### config.mk
export PLATFORM = ihp-sg13g2
export DESIGN_NAME = sig_cluster_reader
export DESIGN_NICKNAME = d
export VERILOG_FILES = /design/src/rtl/sig_reader_pkg.sv /design/src/rtl/sig_cluster_reader_accum.sv /design/src/rtl/sig_cluster_reader.sv
export SDC_FILE = /design/constraint.sdc
export NUM_CORES = 1
export LEC_CHECK = 0
export BUFFER_PORTS_ARGS = -buffer_cell sg13g2_buf_2
export CAP_MARGIN = 25
export CORE_ASPECT_RATIO = 2
export CORE_MARGIN = 22
export CORE_UTILIZATION = 60
export DETAILED_ROUTE_END_ITERATION = 16
export PLACE_DENSITY = 0.82
export SKIP_CTS_REPAIR_TIMING = 1
export SYNTH_ARGS = -nofsm -noshare
export SYNTH_HDL_FRONTEND = slang
export SYNTH_SLANG_ARGS = --single-unit
### constraint.sdc
create_clock -name clk_clk -period 7.4 [get_ports clk_clk]
set_input_delay 0.37 -clock clk_clk [delete_from_list [all_inputs] [get_ports clk_clk]]
set_output_delay 0.37 -clock clk_clk [all_outputs]
set_load 0.01 [all_outputs]
### src/rtl/sig_reader_pkg.sv
// Shared definitions for the cluster signal reader.
//
// Holds the reader state encoding, the header tag, the default channel
// count and the bit positions of every field in the outgoing words,
// together with small packing helpers so the top never hand-assembles a
// word layout.
//
// Word layouts:
//   HDR0   : [31:27] magic, [26:0] frame number
//   HDR1   : [31] has, [30] trunc, [29:27] 0, [26:18] left,
//            [17:9] right, [8:0] count
//   SAMPLE : [31:25] 0, [24:16] channel, [15:0] raw sample
package sig_reader_pkg;

  typedef enum logic [2:0] {
    S_IDLE     = 3'd0,
    S_HDR0     = 3'd1,
    S_HDR1     = 3'd2,
    S_RD_ISSUE = 3'd3,
    S_RD_WAIT  = 3'd4,
    S_SAMPLE   = 3'd5,
    S_SUM      = 3'd6,
    S_WSUM     = 3'd7
  } sig_state_e;

  localparam logic [4:0] MAGIC_DEFAULT  = 5'h15;
  localparam int         NUM_CH_DEFAULT = 320;

  localparam int HDR0_MAGIC_LSB = 27;
  localparam int HDR0_FRAME_LSB = 0;

  localparam int HDR1_HAS_BIT   = 31;
  localparam int HDR1_TRUNC_BIT = 30;
  localparam int HDR1_LEFT_LSB  = 18;
  localparam int HDR1_RIGHT_LSB = 9;
  localparam int HDR1_COUNT_LSB = 0;

  localparam int SMP_CH_LSB   = 16;
  localparam int SMP_DATA_LSB = 0;

  function automatic logic [31:0] pack_hdr0(input logic [4:0]  magic,
                                            input logic [26:0] frame);
    logic [31:0] w;
    w = '0;
    w[HDR0_MAGIC_LSB +: 5]  = magic;
    w[HDR0_FRAME_LSB +: 27] = frame;
    return w;
  endfunction

  function automatic logic [31:0] pack_hdr1(input logic       has,
                                            input logic       trunc,
                                            input logic [8:0] left,
                                            input logic [8:0] right,
                                            input logic [8:0] count);
    logic [31:0] w;
    w = '0;
    w[HDR1_HAS_BIT]          = has;
    w[HDR1_TRUNC_BIT]        = trunc;
    w[HDR1_LEFT_LSB  +: 9]   = left;
    w[HDR1_RIGHT_LSB +: 9]   = right;
    w[HDR1_COUNT_LSB +: 9]   = count;
    return w;
  endfunction

  function automatic logic [31:0] pack_sample(input logic [8:0]  ch,
                                              input logic [15:0] sample);
    logic [31:0] w;
    w = '0;
    w[SMP_CH_LSB   +: 9]  = ch;
    w[SMP_DATA_LSB +: 16] = sample;
    return w;
  endfunction

endpackage

### src/rtl/sig_cluster_reader_accum.sv
// Charge and channel-weighted charge accumulators for one cluster.
//
// Ports:
//   clk_clk, rst_reset_n : clock, asynchronous active-low reset
//   clear                : zero both accumulators (wins over enable)
//   enable               : add the current channel/sample pair
//   ch                   : channel number of the sample (unsigned)
//   sample               : signed 16-bit background-subtracted sample
//   sum                  : running sum of samples (32-bit signed)
//   wsum                 : running sum of ch*sample (32-bit signed)
//
// Build option SIG_READER_NEG_CLIP_EN: negative samples contribute 0 to
// both accumulators. Otherwise raw signed samples are accumulated.
// The 32-bit totals wrap modulo 2^32 for very wide clusters.
module cluster_accumulator
  import sig_reader_pkg::*;
(
  input  logic        clk_clk,
  input  logic        rst_reset_n,
  input  logic        clear,
  input  logic        enable,
  input  logic [8:0]  ch,
  input  logic [15:0] sample,
  output logic [31:0] sum,
  output logic [31:0] wsum
);

  logic signed [15:0] smp_eff;
  logic signed [25:0] prod;
  logic signed [31:0] sum_q;
  logic signed [31:0] wsum_q;

  always_comb begin
`ifdef SIG_READER_NEG_CLIP_EN
    smp_eff = sample[15] ? 16'sd0 : $signed(sample);
`else
    smp_eff = $signed(sample);
`endif
    // Channel is unsigned, so a zero bit is prepended before the signed
    // multiply; |ch*sample| < 2^24, so the product never overflows.
    prod = $signed({1'b0, ch}) * smp_eff;
  end

  always_ff @(posedge clk_clk or negedge rst_reset_n) begin
    if (!rst_reset_n) begin
      sum_q  <= '0;
      wsum_q <= '0;
    end else if (clear) begin
      sum_q  <= '0;
      wsum_q <= '0;
    end else if (enable) begin
      sum_q  <= sum_q + {{16{smp_eff[15]}}, smp_eff};
      wsum_q <= wsum_q + {{6{prod[25]}}, prod};
    end
  end

  assign sum  = sum_q;
  assign wsum = wsum_q;

endmodule

### src/rtl/sig_cluster_reader.sv
// Cluster signal reader: on each end-of-frame pulse, reads the located
// cluster channels from the signal RAM, accumulates charge and
// channel-weighted charge, and emits one Avalon-ST packet per frame.
//
// Packet: HDR0 (sop), HDR1, <count> sample words, SUM, WSUM (eop).
//
// Ports:
//   clk_clk, rst_reset_n       : clock, asynchronous active-low reset
//   frameID                    : frame number, captured at sig_ram_last
//   sig_ram_last               : one-cycle pulse, RAM content complete
//   has_cluster, no_cluster    : cluster_locate result flags
//   sig_ch_left, sig_ch_right  : cluster channel range
//   sig_rdaddress, sig_out     : RAM read port (RD_LATENCY clocks)
//   data_out_*                 : Avalon-ST source (empty tied to 0)
//   busy                       : state is not IDLE
//   drop_count                 : saturating count of pulses seen while busy
//   dbg_state                  : current FSM state encoding
//
// Handshake: a word moves when valid && ready. Once valid rises it stays
// high with unchanged data/sop/eop until ready; sop/eop are only ever
// high together with valid.
//
// Build option SIG_READER_NEG_CLIP_EN (see cluster_accumulator).
module sig_cluster_reader
  import sig_reader_pkg::*;
#(
  parameter int         RD_LATENCY = 2,
  parameter int         MAX_WIDTH  = 64,
  parameter int         NUM_CH     = NUM_CH_DEFAULT,
  parameter logic [4:0] MAGIC      = MAGIC_DEFAULT
) (
  input  logic        clk_clk,
  input  logic        rst_reset_n,
  input  logic [26:0] frameID,
  input  logic        sig_ram_last,
  input  logic        has_cluster,
  input  logic        no_cluster,
  input  logic [8:0]  sig_ch_left,
  input  logic [8:0]  sig_ch_right,
  output logic [8:0]  sig_rdaddress,
  input  logic [31:0] sig_out,
  output logic [31:0] data_out_data,
  output logic        data_out_valid,
  input  logic        data_out_ready,
  output logic        data_out_startofpacket,
  output logic        data_out_endofpacket,
  output logic [1:0]  data_out_empty,
  output logic        busy,
  output logic [7:0]  drop_count,
  output logic [2:0]  dbg_state
);

  localparam logic [8:0] LAST_CH  = 9'(NUM_CH - 1);
  localparam logic [9:0] MAXW     = 10'(MAX_WIDTH);
  localparam logic [8:0] MAXW9    = 9'(MAX_WIDTH);
  localparam logic [1:0] LAT_LAST = 2'(RD_LATENCY - 1);

  sig_state_e  state_q, state_d;

  logic [26:0] frame_q;
  logic        has_q;
  logic        trunc_q;
  logic [8:0]  left_q;
  logic [8:0]  right_q;
  logic [8:0]  count_q;
  logic [8:0]  ch_q;
  logic [8:0]  addr_q;
  logic [1:0]  wait_q;
  logic [15:0] hold_q;
  logic [7:0]  drop_q;

  logic [31:0] sum;
  logic [31:0] wsum;
  logic        capture;
  logic        smp_accept;

  // no_cluster is implied by has_cluster=0; upper RAM bits carry no sample.
  logic unused_bits;
  assign unused_bits = ^{no_cluster, sig_out[31:16]};

  // ---------------------------------------------------------------------
  // Cluster range qualification, evaluated on the capture cycle.
  // Order matters: clamp right to the last channel first, then decide
  // validity, then truncate the width.
  // ---------------------------------------------------------------------
  logic [8:0] right_clamp;
  logic       cl_valid;
  logic [9:0] span;
  logic       cl_trunc;
  logic [8:0] right_eff;
  logic [8:0] count_eff;

  always_comb begin
    right_clamp = (sig_ch_right > LAST_CH) ? LAST_CH : sig_ch_right;
    cl_valid    = has_cluster && (sig_ch_left <= right_clamp) &&
                  (sig_ch_left <= LAST_CH);
    span        = {1'b0, right_clamp} - {1'b0, sig_ch_left} + 10'd1;
    cl_trunc    = 1'b0;
    right_eff   = right_clamp;
    count_eff   = '0;
    if (cl_valid) begin
      if (span > MAXW) begin
        cl_trunc  = 1'b1;
        right_eff = sig_ch_left + MAXW9 - 9'd1;
        count_eff = MAXW9;
      end else begin
        count_eff = span[8:0];
      end
    end
  end

  // ---------------------------------------------------------------------
  // FSM
  // ---------------------------------------------------------------------
  always_ff @(posedge clk_clk or negedge rst_reset_n) begin
    if (!rst_reset_n) begin
      state_q <= S_IDLE;
    end else begin
      state_q <= state_d;
    end
  end

  always_comb begin
    state_d                = state_q;
    data_out_data          = '0;
    data_out_valid         = 1'b0;
    data_out_startofpacket = 1'b0;
    data_out_endofpacket   = 1'b0;
    case (state_q)
      S_IDLE: begin
        if (sig_ram_last) state_d = S_HDR0;
      end
      S_HDR0: begin
        data_out_valid         = 1'b1;
        data_out_startofpacket = 1'b1;
        data_out_data          = pack_hdr0(MAGIC, frame_q);
        if (data_out_ready) state_d = S_HDR1;
      end
      S_HDR1: begin
        data_out_valid = 1'b1;
        data_out_data  = pack_hdr1(has_q, trunc_q, left_q, right_q, count_q);
        if (data_out_ready) state_d = (count_q != 9'd0) ? S_RD_ISSUE : S_SUM;
      end
      S_RD_ISSUE: begin
        state_d = S_RD_WAIT;
      end
      S_RD_WAIT: begin
        if (wait_q == LAT_LAST) state_d = S_SAMPLE;
      end
      S_SAMPLE: begin
        data_out_valid = 1'b1;
        data_out_data  = pack_sample(ch_q, hold_q);
        if (data_out_ready) state_d = (ch_q == right_q) ? S_SUM : S_RD_ISSUE;
      end
      S_SUM: begin
        data_out_valid = 1'b1;
        data_out_data  = sum;
        if (data_out_ready) state_d = S_WSUM;
      end
      S_WSUM: begin
        data_out_valid       = 1'b1;
        data_out_endofpacket = 1'b1;
        data_out_data        = wsum;
        if (data_out_ready) state_d = S_IDLE;
      end
      default: state_d = S_IDLE;
    endcase
  end

  assign capture    = (state_q == S_IDLE) && sig_ram_last;
  assign smp_accept = (state_q == S_SAMPLE) && data_out_ready;

  // ---------------------------------------------------------------------
  // Datapath registers
  // ---------------------------------------------------------------------
  always_ff @(posedge clk_clk or negedge rst_reset_n) begin
    if (!rst_reset_n) begin
      frame_q <= '0;
      has_q   <= 1'b0;
      trunc_q <= 1'b0;
      left_q  <= '0;
      right_q <= '0;
      count_q <= '0;
      ch_q    <= '0;
      addr_q  <= '0;
      wait_q  <= '0;
      hold_q  <= '0;
      drop_q  <= '0;
    end else begin
      case (state_q)
        S_IDLE: begin
          if (sig_ram_last) begin
            frame_q <= frameID;
            has_q   <= has_cluster;
            trunc_q <= cl_trunc;
            left_q  <= sig_ch_left;
            right_q <= right_eff;
            count_q <= count_eff;
            ch_q    <= sig_ch_left;
          end
        end
        // The address register is loaded on the way into RD_ISSUE so the
        // RAM sees the channel during RD_ISSUE and keeps it afterwards.
        S_HDR1: begin
          if (data_out_ready && (count_q != 9'd0)) addr_q <= ch_q;
        end
        S_RD_ISSUE: begin
          wait_q <= '0;
        end
        S_RD_WAIT: begin
          if (wait_q == LAT_LAST) hold_q <= sig_out[15:0];
          else                    wait_q <= wait_q + 2'd1;
        end
        S_SAMPLE: begin
          if (data_out_ready && (ch_q != right_q)) begin
            ch_q   <= ch_q + 9'd1;
            addr_q <= ch_q + 9'd1;
          end
        end
        default: ;
      endcase

      if (sig_ram_last && (state_q != S_IDLE) && (drop_q != 8'hFF)) begin
        drop_q <= drop_q + 8'd1;
      end
    end
  end

  cluster_accumulator u_accum (
    .clk_clk     (clk_clk),
    .rst_reset_n (rst_reset_n),
    .clear       (capture),
    .enable      (smp_accept),
    .ch          (ch_q),
    .sample      (hold_q),
    .sum         (sum),
    .wsum        (wsum)
  );

  assign sig_rdaddress  = addr_q;
  assign data_out_empty = 2'b00;
  assign busy           = (state_q != S_IDLE);
  assign drop_count     = drop_q;
  assign dbg_state      = state_q;

endmodule

==> out/qor.csv, run 1 <==
metric,value,unit
die_w,215,µm
clockBufferDepth,3,
critPathMaxFanout,8,
clkTransAtPathRegs,0.02,ns
grt_pass1_vias,19000,
yosysSeqAreaShare,22.9,%
clkLatencyLatePin,0.30,ns
port_buffers,121,
wl_metal3,29300,µm
slowest_stage,nor3_1,
ios,141,
finalSetupViolCount,0,
fin_skew,0.0108,ns
rsz0062_at_grt,no,
gp_congestion,0.550,
violations,fanout limit,
cp.arrival,5.75,ns
maxCapViolCount,0,
top_layer,Metal5,
drcViolationCount,0,
worstSetupStartpoint,ch_q[5],
synth.area.top_cells,"dfrbpq_1 (23%), xnor2_1 (9.7%), o21ai_1 (8.5%)",
cts_num_sinks,165,
drtAntennaViolNets,0,
routed-via-count,21400,
first_pass_iters,5,
taps,0,
drtIter0Drc,2222,
final_nets,3012,
setup_tns,0,ns
grt.overflow.total,0,
synth_ff_type,dfrbpq_1,
rows,90,
final_hold_viol_count,0,
core,0.0581,mm²
multi_input_area,0.0233,mm²
yosys_warnings,1,
track_usage,14.0,%
dp_hpwl,71400,µm
reg2reg_from,ch_q[5],
drv_fanout,1,
cp_common_cell,buf_1,
synth.largest_area_cell,dfrbpq_1,
cts_root_buf,buf_16,
dieArea,0.0833,mm²
fp.dieH,387,µm
nFillCells,3046,
hold_depth,3,
drv_slew,0,
fin_crit_sh,75.7,%
synth_common_cells,"nand2_1 (381), o21ai_1 (329), buf_1 (246)",
cp.required,7.55,ns
tritoncts,done,
max_freq,0.179,GHz
syn_avg_cell_area,12.3,µm²
yosys_register_bits,165,
outcome,"complete, but fails checks",
cp-end-kind,flip-flop,
finalWirelength,87800,µm
synth_cells,2863,
wl_metal4,15400,µm
r2r_setup_slack,1.80,ns
hold_end,hold_q[9],
antenna_found_initial,0,
initial_core_util,60.6,%
grt_max_degree,17,
cts_buffers,49,
r2r_cells,29,
area_growth,5.02,%
max-slew-margin-rel,76.5,%
syn_area,0.0352,mm²
r2r-end,u_accum.wsum[26],
avgRoutedWirePerCell,30.0,µm
cpPeakStageDelay,0.29,ns
synth.most_common_cell,nand2_1,
ys_types,38,
worstHoldStart,sig_out[9],
grt_pass1_wl,134000,µm
antenna_cells,0,
synth_top_area_share,22.9,%
h-tree-depth,5,
post-route-min-period,5.60,ns
vias_per_cell,7.29,
path_class,reg2reg,
start_kind,flip-flop,
drive_gt1_share,6.38,%
seqCellArea,0.00808,mm²
worstHoldPathType,in2reg,
metal2Wirelength,42900,µm
worstMarginPinSlew,0.589,ns
## registers in the layout (all words and copies together), names as in the netlist
name	flops
ch_q	9
count_q	7
dbg_state	3
drop_count	8
frame_q	27
has_q	1
hold_q	16
left_q	9
right_q	9
sig_rdaddress	9
trunc_q	1
u_accum.sum	32
u_accum.wsum	32
wait_q	2
## layout make-up
cell class / count / area share, %
inverters: 109 / 1.61
clock buffers: 49 / 6.01
clock inverters: 5 / 0.0736
tie cells: 2 / 0.0392
flip-flops and latches: 165 / 21.8
multi-input cells: 2250 / 62.9
repair buffers: 352 / 7.50
## metrics by stage
| stage | utilization [%] | cell area (µm²) | setup slack [ns] | hold WS (ns) | instances |
|---|---|---|---|---|---|
| finish | 63.6 | 37000 | 1.80 | 0.254 | 2932 |
| global route | 63.6 | 37000 | 1.29 | 0.216 | 2932 |
| global placement | 59.8 | 34800 | 2.13 | 0.274 | 2878 |
| CTS | 63.6 | 37000 | 1.81 | 0.210 | 2932 |
| floorplan | - | 35200 | 3.33 | 0.262 | 2864 |
| detailed placement | 59.8 | 34800 | 1.87 | 0.282 | 2878 |
## metal layers
layer,global-route usage (%),vias to the layer above
Metal5,0,-
Metal4,4.64,27
Metal3,15.7,1667
Metal2,38.5,9710
Metal1,-,9980
## cell usage in the layout (no fill, tap or decap), types with 2 or more instances in the layout
cell / netlist / routed
nor4_1: 20 / 20
nor4_2: 4 / 4
nand2b_1: 57 / 57
buf_2: 42 / 121
and2_1: 65 / 65
a21oi_1: 196 / 196
and3_1: 19 / 19
nor2_1: 192 / 192
tielo: 1 / 2
a21o_1: 74 / 74
nor2b_1: 23 / 23
xnor2_1: 235 / 235
a22oi_1: 120 / 120
or4_1: 11 / 11
inv_1: 108 / 113
o21ai_1: 329 / 329
a221oi_1: 52 / 52
nor3_1: 70 / 70
nand2_2: 6 / 6
dfrbpq_1: 165 / 165
or2_1: 37 / 37
buf_16: 7 / 49
buf_1: 246 / 231
or3_1: 29 / 29
nand3_1: 70 / 70
nand3b_1: 9 / 9
mux2_1: 87 / 87
and4_1: 12 / 12
nand2_1: 381 / 381
a21oi_2: 3 / 3
nand4_1: 49 / 49
xor2_1: 97 / 97
## cell families (layout without fill, tap and decap cells)
logic type,count (synthesis),in the layout,share of synthesized area [%]
and+or+nand+nor,1057,1057,25.8
AOI/OAI and AO/OA,774,774,22.1
buffers and inverters,447,515,11.0
xor gates and xnor gates,332,332,13.7
DFF,165,165,22.9
muxes,87,87,4.48
other,1,2,0.0206
## critical path, delay by kind of cell (launching register included)
kind,cells,cell delay [ns]
flip-flops,1,0.25
XOR/XNOR,6,1.23
multiplexers,1,0.16
buffers and inverters,6,1.17
AO/OA/AOI/OAI,8,1.44
AND/OR/NAND/NOR,8,1.22
## how the worst max path moves through the flow
stage / end / slack, ns
6_report: u_accum.wsum[26] / 1.80
5_1_grt: u_accum.wsum[26] / 1.29
4_1_cts: u_accum.wsum[26] / 1.81
3_5_place_dp: u_accum.wsum[26] / 1.87
3_3_place_gp: u_accum.wsum[26] / 2.13
2_1_floorplan: u_accum.wsum[26] / 3.33
Power of run 1 is not shown: default switching activity piles up to over one toggle a cycle in this logic, so the estimate is an artifact.
==> inputs of run 2 (changes only) <==
--- a/config.mk
+++ b/config.mk
@@ -9,9 +9,9 @@
 export CAP_MARGIN = 25
 export CORE_ASPECT_RATIO = 2
 export CORE_MARGIN = 22
-export CORE_UTILIZATION = 60
+export CORE_UTILIZATION = 58
 export DETAILED_ROUTE_END_ITERATION = 16
-export PLACE_DENSITY = 0.82
+export PLACE_DENSITY = 0.83
 export SKIP_CTS_REPAIR_TIMING = 1
 export SYNTH_ARGS = -nofsm -noshare
 export SYNTH_HDL_FRONTEND = slang
==> constraint.sdc (replaced) <==
create_clock -name clk_clk -period 4.8 [get_ports clk_clk]
set_input_delay 0.24 -clock clk_clk [delete_from_list [all_inputs] [get_ports clk_clk]]
set_output_delay 0.24 -clock clk_clk [all_outputs]
set_load 0.01 [all_outputs]
==> run 2 against run 1 <==
Effect of this change: the flow still finishes with violations (fanout limit); non-clock buffer count increased by 157; first-iteration DRC count decreased by 16%; routed wire length decreased by 4.4%; worst hold slack got worse by 0.14 ns; sequential share of layout area decreased by 0.76 points; via count about the same; setup slack got worse by 1.6 ns; critical path type unchanged; critical endpoint unchanged; largest cell class unchanged; highest routed layer unchanged.
==> out/qor.csv, run 2 (synthesis gave the netlist of run 1 again) <==
metric,value,unit,change
fin_crit_sh,95.4,%,+20 points
core,0.0604,mm²,+3.9%
reg2reg_from,ch_q[4],,
max-slew-margin-rel,81.3,%,+4.8 points
placed_cell_area,0.0353,mm²,+1.6%
cp.required,4.96,ns,-2.59 ns
gp_congestion,0.549,,-0.25%
path_class,reg2reg,,
cts_buffers,49,,unchanged
tritoncts,done,,
r2r-end,u_accum.wsum[26],,
drv_slew,0,,unchanged
die_w,218,µm,+1.4%
top_layer,Metal5,,
wl_metal4,8460,µm,-45%
initial_core_util,58.3,%,-2.3 points
grt.overflow.total,0,,unchanged
taps,0,,unchanged
drv_fanout,1,,unchanged
cts_num_sinks,165,,unchanged
cp.arrival,4.74,ns,-1.01 ns
grt_pass1_vias,19000,,+0.19%
grt_max_degree,17,,unchanged
drive_gt1_share,8.77,%,+2.4 points
wl_metal3,35400,µm,+21%
avgRoutedWirePerCell,27.2,µm,-9.3%
finalWirelength,83900,µm,-4.4%
r2r_cells,30,,+3.4%
postLayoutCoreUtil,63.6,%,about the same
start_kind,flip-flop,,
cts_root_buf,buf_16,,
h-tree-depth,5,,unchanged
outcome,"complete, but fails checks",,
final_hold_viol_count,0,,unchanged
crit_buf_inv,6,,unchanged
port_buffers,121,,unchanged
final_cell_mix,"nand2_1 (376), o21ai_1 (329), buf_1 (328)",,
post-route-min-period,4.58,ns,-1.02 ns
clockBufferDepth,3,,unchanged
dp_hpwl,65300,µm,-8.5%
drcViolationCount,0,,unchanged
violations,fanout limit,,
drtIter0Drc,1864,,-16%
finalSetupViolCount,0,,unchanged
cp_common_cell,a221oi_1,,
antenna_cells,0,,unchanged
mostFrequentLayoutCell,nand2_1,,
worstHoldPathType,in2reg,,
cp.depth,30,,+3.4%
area_growth,9.10,%,
vias_per_cell,6.92,,-5.1%
r2r_setup_slack,0.22,ns,-1.58 ns
fin_skew,0.0123,ns,+0.00149 ns
worstSetupStartpoint,ch_q[4],,
crit_family,simple AND/OR/NAND/NOR gates,,
cp-end-kind,flip-flop,,
whs,0.115,ns,-0.138 ns
metal2Wirelength,40000,µm,-6.7%
clkTransAtPathRegs,0.02,ns,about the same
rows,92,,+2.2%
grt_pass1_wl,126000,µm,-6.0%
design_area,0.0384,mm²,+3.9%
crit_end,u_accum.wsum[26],,
track_usage,12.4,%,-1.6 points
slowest_stage,dfrbpq_2,,
antenna_found_initial,0,,unchanged
fp.dieH,393,µm,+1.5%
maxCapViolCount,0,,unchanged
critPathMaxFanout,8,,unchanged
dieArea,0.0857,mm²,+2.9%
cpPeakStageDelay,0.26,ns,-0.03 ns
ios,141,,unchanged
final_nets,3169,,+5.2%
routed-via-count,21400,,-0.037%
clkLatencyLatePin,0.29,ns,about the same
max_freq,0.218,GHz,+22%
worstMarginPinSlew,0.469,ns,-0.120 ns
first_pass_iters,5,,unchanged
drtAntennaViolNets,0,,unchanged
run 2: how the worst min path moves through the flow:
stage	from	endpoint	slack [ns]	cells past startpoint
final	sig_out[5]	hold_q[5]	0.12	3
after global routing	sig_out[5]	hold_q[5]	0.09	3
after floorplan	has_q	has_q	0.26	2
after detailed placement	sig_rdaddress[8]	sig_rdaddress[8]	0.28	2
after global placement	sig_rdaddress[5]	sig_rdaddress[5]	0.27	2
after CTS	sig_out[5]	hold_q[5]	0.07	3
run 2: layout make-up:
cell class	instances	area (µm²)
clock buffer	49	2220
clock inverter	5	27.2
fill	3128	22000
inverter	109	595
multi-input combinational	2250	23300
sequential	165	8100
tie	2	14.5
timing repair buffer	509	4140
run 2: layer usage:
metal	vias up	track usage, %
Metal1	10300	-
Metal2	9796	31.8
Metal3	1265	18.5
Metal4	4	0.794
Metal5	-	0
run 2: tightest hold or removal path, cell delays in order:
cell and delay [ns]:
buf_2 0.06, nand2_1 0.03, o21ai_1 0.04
run 2: through the flow:
stage	TNS, ns	instances	setup slack (ns)
after floorplan	0	2864	0.726
after global placement	0	2939	0.156
after detailed placement	0	2939	0.0266
after CTS	0	2993	0.0337
after global routing	-0.419	3089	-0.109
final	0	3089	0.221
Power of run 2 is left out for the same reason.
==> inputs of run 3 (changes only) <==
--- a/config.mk
+++ b/config.mk
@@ -12,6 +12,7 @@
 export CORE_UTILIZATION = 58
 export DETAILED_ROUTE_END_ITERATION = 16
 export PLACE_DENSITY = 0.83
+export RECOVER_POWER = 50
 export SKIP_CTS_REPAIR_TIMING = 1
 export SYNTH_ARGS = -nofsm -noshare
 export SYNTH_HDL_FRONTEND = slang
==> run 3 against run 2 <==
Effect of this change: the flow still finishes with violations (fanout limit); setup slack improved by 0.016 ns; cell area about the same; die area is the same; routed wire length is essentially flat; critical path depth stayed put; clock skew about the same; sequential share of layout area is essentially flat; worst hold slack is essentially flat; register-to-register slack better by 0.02 ns; via count about the same; core utilization decreased by 0.060 points; first-iteration DRC count grew 3.8%; highest routed layer unchanged.
==> out/qor.csv, run 3 (synthesis gave the netlist of run 1 again) <==
metric,value,unit,change
avgRoutedWirePerCell,27.2,µm,about the same
metal4_usage,0.794,%,unchanged
hold_end,hold_q[5],,
placed_cells,2939,,unchanged
cpPeakStageDelay,0.26,ns,about the same
port_buffers,121,,unchanged
cp.depth,30,,unchanged
cp.arrival,4.73,ns,about the same
grt_pass1_wl,126000,µm,unchanged
place_ws,0.0266,ns,unchanged
outcome,"complete, but fails checks",,
maxCapViolCount,0,,unchanged
fin_skew,0.0123,ns,-0.00000640 ns
mostFrequentLayoutCell,nand2_1,,
initial_core_util,58.3,%,unchanged
drive_gt1_share,8.13,%,-0.65 points
vias_per_cell,6.92,,about the same
die_w,218,µm,unchanged
track_usage,12.4,%,unchanged
ios,141,,unchanged
clkLatencyLatePin,0.30,ns,about the same
hold_depth,3,,unchanged
finalWirelength,83900,µm,about the same
first_pass_iters,5,,unchanged
metal2_usage,31.8,%,unchanged
drtAntennaViolNets,0,,unchanged
grt.busiest_layer,Metal2,,
rows,92,,unchanged
grt_util_metal3,18.5,%,unchanged
cp_common_cell,a221oi_1,,
worstMarginPinSlew,0.503,ns,+0.0344 ns
cts_root_buf,buf_16,,
cp.required,4.96,ns,about the same
r2r-end,u_accum.wsum[26],,
antenna_cells,0,,unchanged
drv_slew,0,,unchanged
gp_congestion,0.549,,unchanged
max-slew-margin-rel,79.9,%,-1.4 points
cts_num_sinks,165,,unchanged
finalSetupViolCount,0,,unchanged
final_nets,3169,,unchanged
taps,0,,unchanged
drtIter0Drc,1934,,+3.8%
clkTransAtPathRegs,0.02,ns,about the same
final_cell_mix,"nand2_1 (376), buf_1 (348), o21ai_1 (329)",,
post-route-min-period,4.56,ns,-0.0159 ns
final_hold_viol_count,0,,unchanged
clockBufferDepth,3,,unchanged
tritoncts,done,,
reg2reg_from,ch_q[4],,
finalNonFillerCells,3089,,unchanged
crit_buf_inv,6,,unchanged
critPathMaxFanout,8,,unchanged
drcViolationCount,0,,unchanged
worst_slack,0.237,ns,+0.0159 ns
worstHoldPathType,in2reg,,
drv_fanout,1,,unchanged
area_growth,9.00,%,about the same
path_class,reg2reg,,
nFillCells,3142,,+0.45%
crit_family,simple AND/OR/NAND/NOR gates,,
max_freq,0.219,GHz,+0.35%
cts_buffers,49,,unchanged
antenna_found_initial,0,,unchanged
start_kind,flip-flop,,
grt_pass1_vias,19000,,unchanged
dp_hpwl,65300,µm,unchanged
grt_max_degree,17,,unchanged
routed-via-count,21400,,-0.042%
grt.overflow.total,0,,unchanged
r2r_cells,30,,unchanged
violations,fanout limit,,
dieArea,0.0857,mm²,unchanged
core,0.0604,mm²,unchanged
worstHoldStart,sig_out[5],,
slowest_stage,dfrbpq_2,,
r2r_setup_slack,0.24,ns,+0.02 ns
fp.dieH,393,µm,unchanged
h-tree-depth,5,,unchanged
fin_crit_sh,95.1,%,-0.33 points
cp-end-kind,flip-flop,,
## run 3: changes by cell type in the layout (fill, tap and decap cells not counted)
cell,previous run,this run
buf_1,328,348
buf_2,168,148
## run 3: worst max-delay path by stage
stage	from	endpoint	slack (ns)
6_report	ch_q[4]	u_accum.wsum[26]	0.24
5_1_grt	ch_q[6]	u_accum.wsum[26]	-0.11
4_1_cts	ch_q[4]	u_accum.wsum[30]	0.03
3_5_place_dp	ch_q[4]	u_accum.wsum[28]	0.03
3_3_place_gp	ch_q[4]	u_accum.wsum[26]	0.16
2_1_floorplan	ch_q[3]	u_accum.wsum[26]	0.73
## run 3: cell type report
cell class	count	area, µm²	share of cell area, %
sequential	165	8100	21.1
multi-input combinational	2250	23300	60.8
clock inverter	5	27.2	0.0709
clock buffer	49	2220	5.79
tie	2	14.5	0.0378
inverter	109	595	1.55
timing repair buffer	509	4100	10.7
## run 3: worst register-to-register path, delay by kind of cell (launching register included)
kind	cells	stage delay (ns)
AO/OA/AOI/OAI	8	1.17
XOR/XNOR	5	0.84
buffers and inverters	6	0.69
flip-flops	1	0.26
AND/OR/NAND/NOR	11	1.47
## run 3: layer usage
metal | vias up | routed length [µm]
Metal1 | 10300 | -
Metal5 | - | 88
Metal4 | 11 | 8940
Metal3 | 1310 | 35300
Metal2 | 9733 | 39600
## run 3: stage by stage
step | utilization [%] | hold WS, ns | area [µm²] | setup TNS, ns
2_1_floorplan | - | 0.262 | 35200 | 0
3_3_place_gp | 58.4 | 0.275 | 35300 | 0
3_5_place_dp | 58.4 | 0.276 | 35300 | 0
4_1_cts | 62.2 | 0.0742 | 37600 | 0
5_1_grt | 63.6 | 0.0942 | 38400 | -0.419
6_report | 63.6 | 0.115 | 38400 | 0
Power of run 3 is left out for the same reason.
